## src/rtl/load_use_stall_ctrl_pkg.sv

```systemverilog
// Shared constants for the ID-stage hazard logic: MIPS opcodes, instruction
// field positions, stall FSM encoding and the source-decode bundle.
package load_use_stall_ctrl_pkg;

  localparam logic [5:0] OP_RTYPE = 6'b000000;
  localparam logic [5:0] OP_J     = 6'b000010;
  localparam logic [5:0] OP_JAL   = 6'b000011;
  localparam logic [5:0] OP_BEQ   = 6'b000100;
  localparam logic [5:0] OP_BNE   = 6'b000101;
  localparam logic [5:0] OP_LUI   = 6'b001111;
  localparam logic [5:0] OP_LW    = 6'b100011;
  localparam logic [5:0] OP_SW    = 6'b101011;

  localparam int OPC_HI = 31;
  localparam int OPC_LO = 26;
  localparam int RS_HI  = 25;
  localparam int RS_LO  = 21;
  localparam int RT_HI  = 20;
  localparam int RT_LO  = 16;

  localparam logic [0:0] ST_RUN     = 1'b0;
  localparam logic [0:0] ST_BR_WAIT = 1'b1;

  typedef struct packed {
    logic       uses_rs;
    logic       uses_rt;
    logic       is_branch;
    logic       is_lw;
    logic [4:0] rs;
    logic [4:0] rt;
  } src_decode_t;

  // A producer only matters when it really writes a register other than $0.
  function automatic logic reg_hit(input logic       reg_write,
                                   input logic [4:0] dst,
                                   input logic       used,
                                   input logic [4:0] src);
    return reg_write && (dst != 5'd0) && used && (dst == src);
  endfunction

endpackage

```

## src/rtl/load_use_stall_ctrl_instr_src_decode.sv

```systemverilog
// Source-operand decode of the ID instruction, shared with the address
// forward detector so both blocks agree on which registers are read.
module instr_src_decode
  import load_use_stall_ctrl_pkg::*;
(
  input  logic [31:0] instr,
  output logic        uses_rs,
  output logic        uses_rt,
  output logic        is_branch,
  output logic        is_lw,
  output logic [4:0]  rs,
  output logic [4:0]  rt
);

  logic [5:0]  opcode;
  logic        unused_imm;

  assign opcode     = instr[OPC_HI:OPC_LO];
  assign rs         = instr[RS_HI:RS_LO];
  assign rt         = instr[RT_HI:RT_LO];
  assign unused_imm = &{1'b0, instr[15:0]};

  always_comb begin
    uses_rs   = 1'b1;
    uses_rt   = 1'b0;
    is_branch = 1'b0;
    is_lw     = 1'b0;
    case (opcode)
      OP_J, OP_JAL, OP_LUI: uses_rs = 1'b0;
      default:              uses_rs = 1'b1;
    endcase
    case (opcode)
      OP_RTYPE, OP_SW:      uses_rt = 1'b1;
      OP_BEQ, OP_BNE: begin
        uses_rt   = 1'b1;
        is_branch = 1'b1;
      end
      OP_LW:                is_lw = 1'b1;
      default:              uses_rt = 1'b0;
    endcase
  end

endmodule

```

## src/rtl/load_use_stall_ctrl.sv

```systemverilog
// ID-stage stall controller: freezes PC and IF/ID and bubbles ID/EX on
// load-use, branch-operand and lw base-address hazards; counts stall cycles.
module load_use_stall_ctrl
  import load_use_stall_ctrl_pkg::*;
#(
  parameter bit USE_ADDR_FWD = 1'b1,
  parameter int CNT_W        = 16
) (
  input  logic             clock,
  input  logic             reset,
  input  logic [31:0]      IF_ID_instr,
  input  logic [4:0]       ID_EX_dstReg,
  input  logic             ID_EX_RegWrite,
  input  logic             ID_EX_MemRead,
  input  logic             ram_addr_fwd,
  input  logic             flush,
  output logic             pc_write,
  output logic             if_id_write,
  output logic             id_ex_bubble,
  output logic [CNT_W-1:0] stall_cycles
);

  src_decode_t dec;
  logic [0:0]  state;
  logic [0:0]  state_next;
  logic        match_rs;
  logic        match_rt;
  logic        match;
  logic        hazard_load;
  logic        hazard_br;
  logic        hazard_addr;
  logic        addr_uncovered;
  logic        stall;

  instr_src_decode u_decode (
    .instr     (IF_ID_instr),
    .uses_rs   (dec.uses_rs),
    .uses_rt   (dec.uses_rt),
    .is_branch (dec.is_branch),
    .is_lw     (dec.is_lw),
    .rs        (dec.rs),
    .rt        (dec.rt)
  );

  always_comb begin
    match_rs       = reg_hit(ID_EX_RegWrite, ID_EX_dstReg, dec.uses_rs, dec.rs);
    match_rt       = reg_hit(ID_EX_RegWrite, ID_EX_dstReg, dec.uses_rt, dec.rt);
    match          = match_rs || match_rt;
    addr_uncovered = !USE_ADDR_FWD || !ram_addr_fwd;
    hazard_load    = match && ID_EX_MemRead;
    hazard_br      = match && !ID_EX_MemRead && dec.is_branch;
    hazard_addr    = dec.is_lw && match_rs && !ID_EX_MemRead && addr_uncovered;
  end

  // A branch waiting on a load needs the loaded value past MEM, hence the
  // second, unconditional bubble in BR_WAIT.
  always_comb begin
    stall      = 1'b0;
    state_next = ST_RUN;
    if (!reset && !flush) begin
      case (state)
        ST_BR_WAIT: stall = 1'b1;
        default: begin
          stall = hazard_load || hazard_br || hazard_addr;
          if (hazard_load && dec.is_branch)
            state_next = ST_BR_WAIT;
        end
      endcase
    end
  end

  assign pc_write     = !stall;
  assign if_id_write  = !stall;
  assign id_ex_bubble = stall;

  always_ff @(posedge clock) begin
    if (reset) begin
      state        <= ST_RUN;
      stall_cycles <= '0;
    end else begin
      state <= state_next;
      if (id_ex_bubble && (stall_cycles != {CNT_W{1'b1}}))
        stall_cycles <= stall_cycles + CNT_W'(1);
    end
  end

endmodule
```

## config.mk

```make
export PLATFORM = asap7
export DESIGN_NAME = load_use_stall_ctrl
export DESIGN_NICKNAME = d
export VERILOG_FILES = /design/src/rtl/load_use_stall_ctrl_pkg.sv /design/src/rtl/load_use_stall_ctrl_instr_src_decode.sv /design/src/rtl/load_use_stall_ctrl.sv
export SDC_FILE = /design/constraint.sdc
export NUM_CORES = 1
export LEC_CHECK = 0
export ABC_AREA = 0
export BUFFER_PORTS_ARGS = -buffer_cell BUFx2_ASAP7_75t_R
export CORE_ASPECT_RATIO = 0.9
export CORE_MARGIN = 0.5
export CORE_UTILIZATION = 30
export CORNER = TC
export DETAILED_ROUTE_END_ITERATION = 6
export GPL_TIMING_DRIVEN = 0
export SYNTH_ARGS = -nofsm -noshare
export SYNTH_HDL_FRONTEND = slang
export SYNTH_HIERARCHICAL = 1
export SYNTH_MINIMUM_KEEP_SIZE = 0
export SYNTH_SLANG_ARGS = --single-unit
```

## constraint.sdc

```tcl
# times in ps, capacitances in fF
create_clock -name clock -period 410 [get_ports clock]
set_input_delay 41 -clock clock [delete_from_list [all_inputs] [get_ports clock]]
set_output_delay 41 -clock clock [all_outputs]
set_load 0.5 [all_outputs]
```

==> metrics.txt <==
Post-Layout Inst Area=22.3 um2; Clock Tree Root=BUFx2; VDD IR-drop max=766 uV; insertion delay to the later sink of the worst-skew pair=45 ps; cts bufs inserted=3; total wire length=349 um; crit share post-route=92.9%; Die W=9.15 um; crit path DAT=340 ps; Unique masters post-synth=29; GRT Total Usage=5.79%; Yosys warnings=33; placed instance count=246; Final Non-Filler Cells=250; Die Ht=8.33 um; Rows=27; core box area=59.0 um2; hold path endpoint=stall_cycles[3]$_SDFFE_PP0P_; worst r2r src=stall_cycles[1]$_SDFFE_PP0P_; synth-to-layout area growth=24.2%; # DRC=0; most frequent CP cell=BUFx2; post-CTS resize count=0; synthesized area=17.9 um2; unrepaired setup endpoints after global routing=no; syn_nets=201; Worst Skew=3.26 ps; Hold Slack=22.8 ps; Final Net Count=240; Max Cap Viol=0; post-synth top area share=27.6%; Worst-path clk slew=30 ps; sequential element share of the synthesized area=27.6%; Worst Path Max Fanout=11; Post-synth ARST share=0%; Pwr Density=3960 nW/um2; Fin. Hold Viols=0; Overflow after GRT=0; final core utilization=37.7%; cells along the critical path=BUFx2 -> OR4x1 -> AOI21x1 -> AO21x2 -> OA211x2 -> AND5x1 -> OA21x2 -> NOR2x1 -> BUFx6f -> BUFx2 -> BUFx2; Tmin final=381 ps; hold depth=2; f_max=2630 MHz; most numerous cell in the Yosys netlist=INVx1; routed vias=1456; vias in the first global route=1420; htree depth=1; DRT Pass-1 Iters=4; R2R Path End=stall_cycles[2]$_SDFFE_PP0P_; Setup-failing EPs final=0; Pleak=20.5 nW; IO Count=62; ys flop type=DFFHQNx1; critical path startpoint category=primary input; Avg Inst Size Synth=0.114 um2; top cells by count, synth=INVx1 (27), DFFHQNx1 (17), BUFx2 (13); Largest stage delay, worst path=45 ps; DRT antenna net count=0; initial drt markers=28; Routability Congestion=0.495; CTS tree=done; post-synthesis register bit count=17; largest cells by area after synthesis=DFFHQNx1 (28%), XNOR2x2 (7.2%), INVx1 (6.6%), OR4x1 (5.7%), BUFx2 (5.3%); Vias/cell=5.82; max_slew headroom=79.9%; dpl cell area=22.0 um2; share of layout cells above drive strength 1=44.4%; Synth area leader=DFFHQNx1; flop2flop setup slack=69 ps; Max clock buf depth=2; Cells after Synth=158; Setup TNS=0 ps; die area=76.2 um2; HP Start=reset; CTS Hold Bufs=0; CP max-delay cell=OR4x1; drt wl/cell=1.40 um; Max Slew Vio Count=0; Hold Crit Class=primary input to flop; status=complete, no violations; pin count of the biggest net entering global routing=12; first-pass GRT wire length=573 um; Starting Density=30.4%; Worst Max-Slew Pin Slew=64.2 ps; antenna cell count=0; Worst R2R Path Depth=6; Worst Setup End Kind=primary output; DP HPWL=284 um; postcts setup bufs=0; clock sink count=17; Data required, critical path=369 ps; Crit Path Category=primary input to primary output; Port Buffers=34
==> per-layer routing <==
metal | up-vias | global-route usage (%) | wire length [um]
M1 | 610 | - | -
M2 | 748 | 13.1 | 156
M3 | 85 | 10.9 | 149
M4 | 13 | 2.36 | 34
M5 | 0 | 1.79 | 8
M6 | 0 | 0 | 0
M7 | - | 0 | 0
==> stage by stage <==
stage,setup WS [ps],total power (W)
CTS,28.6,0.0000888
global placement,29.1,0.0000651
global route,16.7,0.0000906
detailed placement,29.1,0.0000652
floorplan,76.2,0.0000607
finish,29.2,0.0000883
==> area by class of cell <==
type / count / area [um2]
Tap cell: 54 / 1.57
Timing Repair Buffer: 34 / 2.48
Multi-Input combinational cell: 95 / 10.2
Buffer: 16 / 1.39
Clock buffer: 4 / 0.292
Sequential cell: 17 / 4.96
Inverter: 30 / 1.36
Fill cell: 325 / 36.8
==> critical path, delay by kind of cell <==
family / cells / cell delay (ps)
compound gates: 4 / 86
buf+inv: 4 / 93
simple gates: 3 / 117
==> kinds of logic (layout without fill, tap and decap cells) <==
logic type	count (synthesis)	after routing	synth area share (%)
flip-flops	17	17	27.6
buffers and inverters	46	84	15.3
XOR/XNOR	9	9	8.05
AO/OA/AOI/OAI	32	32	19.8
AND/OR/NAND/NOR	54	54	29.3
==> placed cells by master, fill, tap and decap left out, drive strengths merged <==
cell type	netlist	final
BUF	16	54
INV	30	30
DFFHQN	17	17
OR4	11	11
NOR2	10	10
AND3	10	10
AO21	9	9
XNOR2	8	8
OA21	8	8
OR5	5	5
OA211	5	5
AND4	4	4
AOI21	4	4
OR3	4	4
OAI21	3	3
NAND2	3	3
AND5	2	2
AND2	2	2
OR2	2	2
AO22	1	1
XOR2	1	1
AOI211	1	1
NOR3	1	1
AOI221	1	1
==> state kept, by name, indices dropped and copies added (netlist names) <==
name	count
stall_cycles	16
state	1
==> report_power, final <==
| group | internal (W) | total [W] | switching [W] |
|---|---|---|---|
| clock | 0.00000997 | 0.0000254 | 0.0000154 |
| combinational | 0.00000833 | 0.0000142 | 0.00000585 |
| sequential | 0.0000487 | 0.0000487 | 0.00000000912 |
==> worst max-delay path by stage <==
| stage | start | end | slack (ps) | depth (start not counted) |
|---|---|---|---|---|
| 6_report | IF_ID_instr[29] | pc_write | 29 | 11 |
| 5_1_grt | IF_ID_instr[29] | pc_write | 17 | 11 |
| 4_1_cts | IF_ID_instr[29] | pc_write | 29 | 11 |
| 3_5_place_dp | IF_ID_instr[29] | pc_write | 29 | 11 |
| 3_3_place_gp | IF_ID_instr[29] | pc_write | 29 | 11 |
| 2_1_floorplan | IF_ID_instr[29] | stall_cycles[7]$_SDFFE_PP0P_ | 76 | 10 |
(Power assumes the default switching activity.)
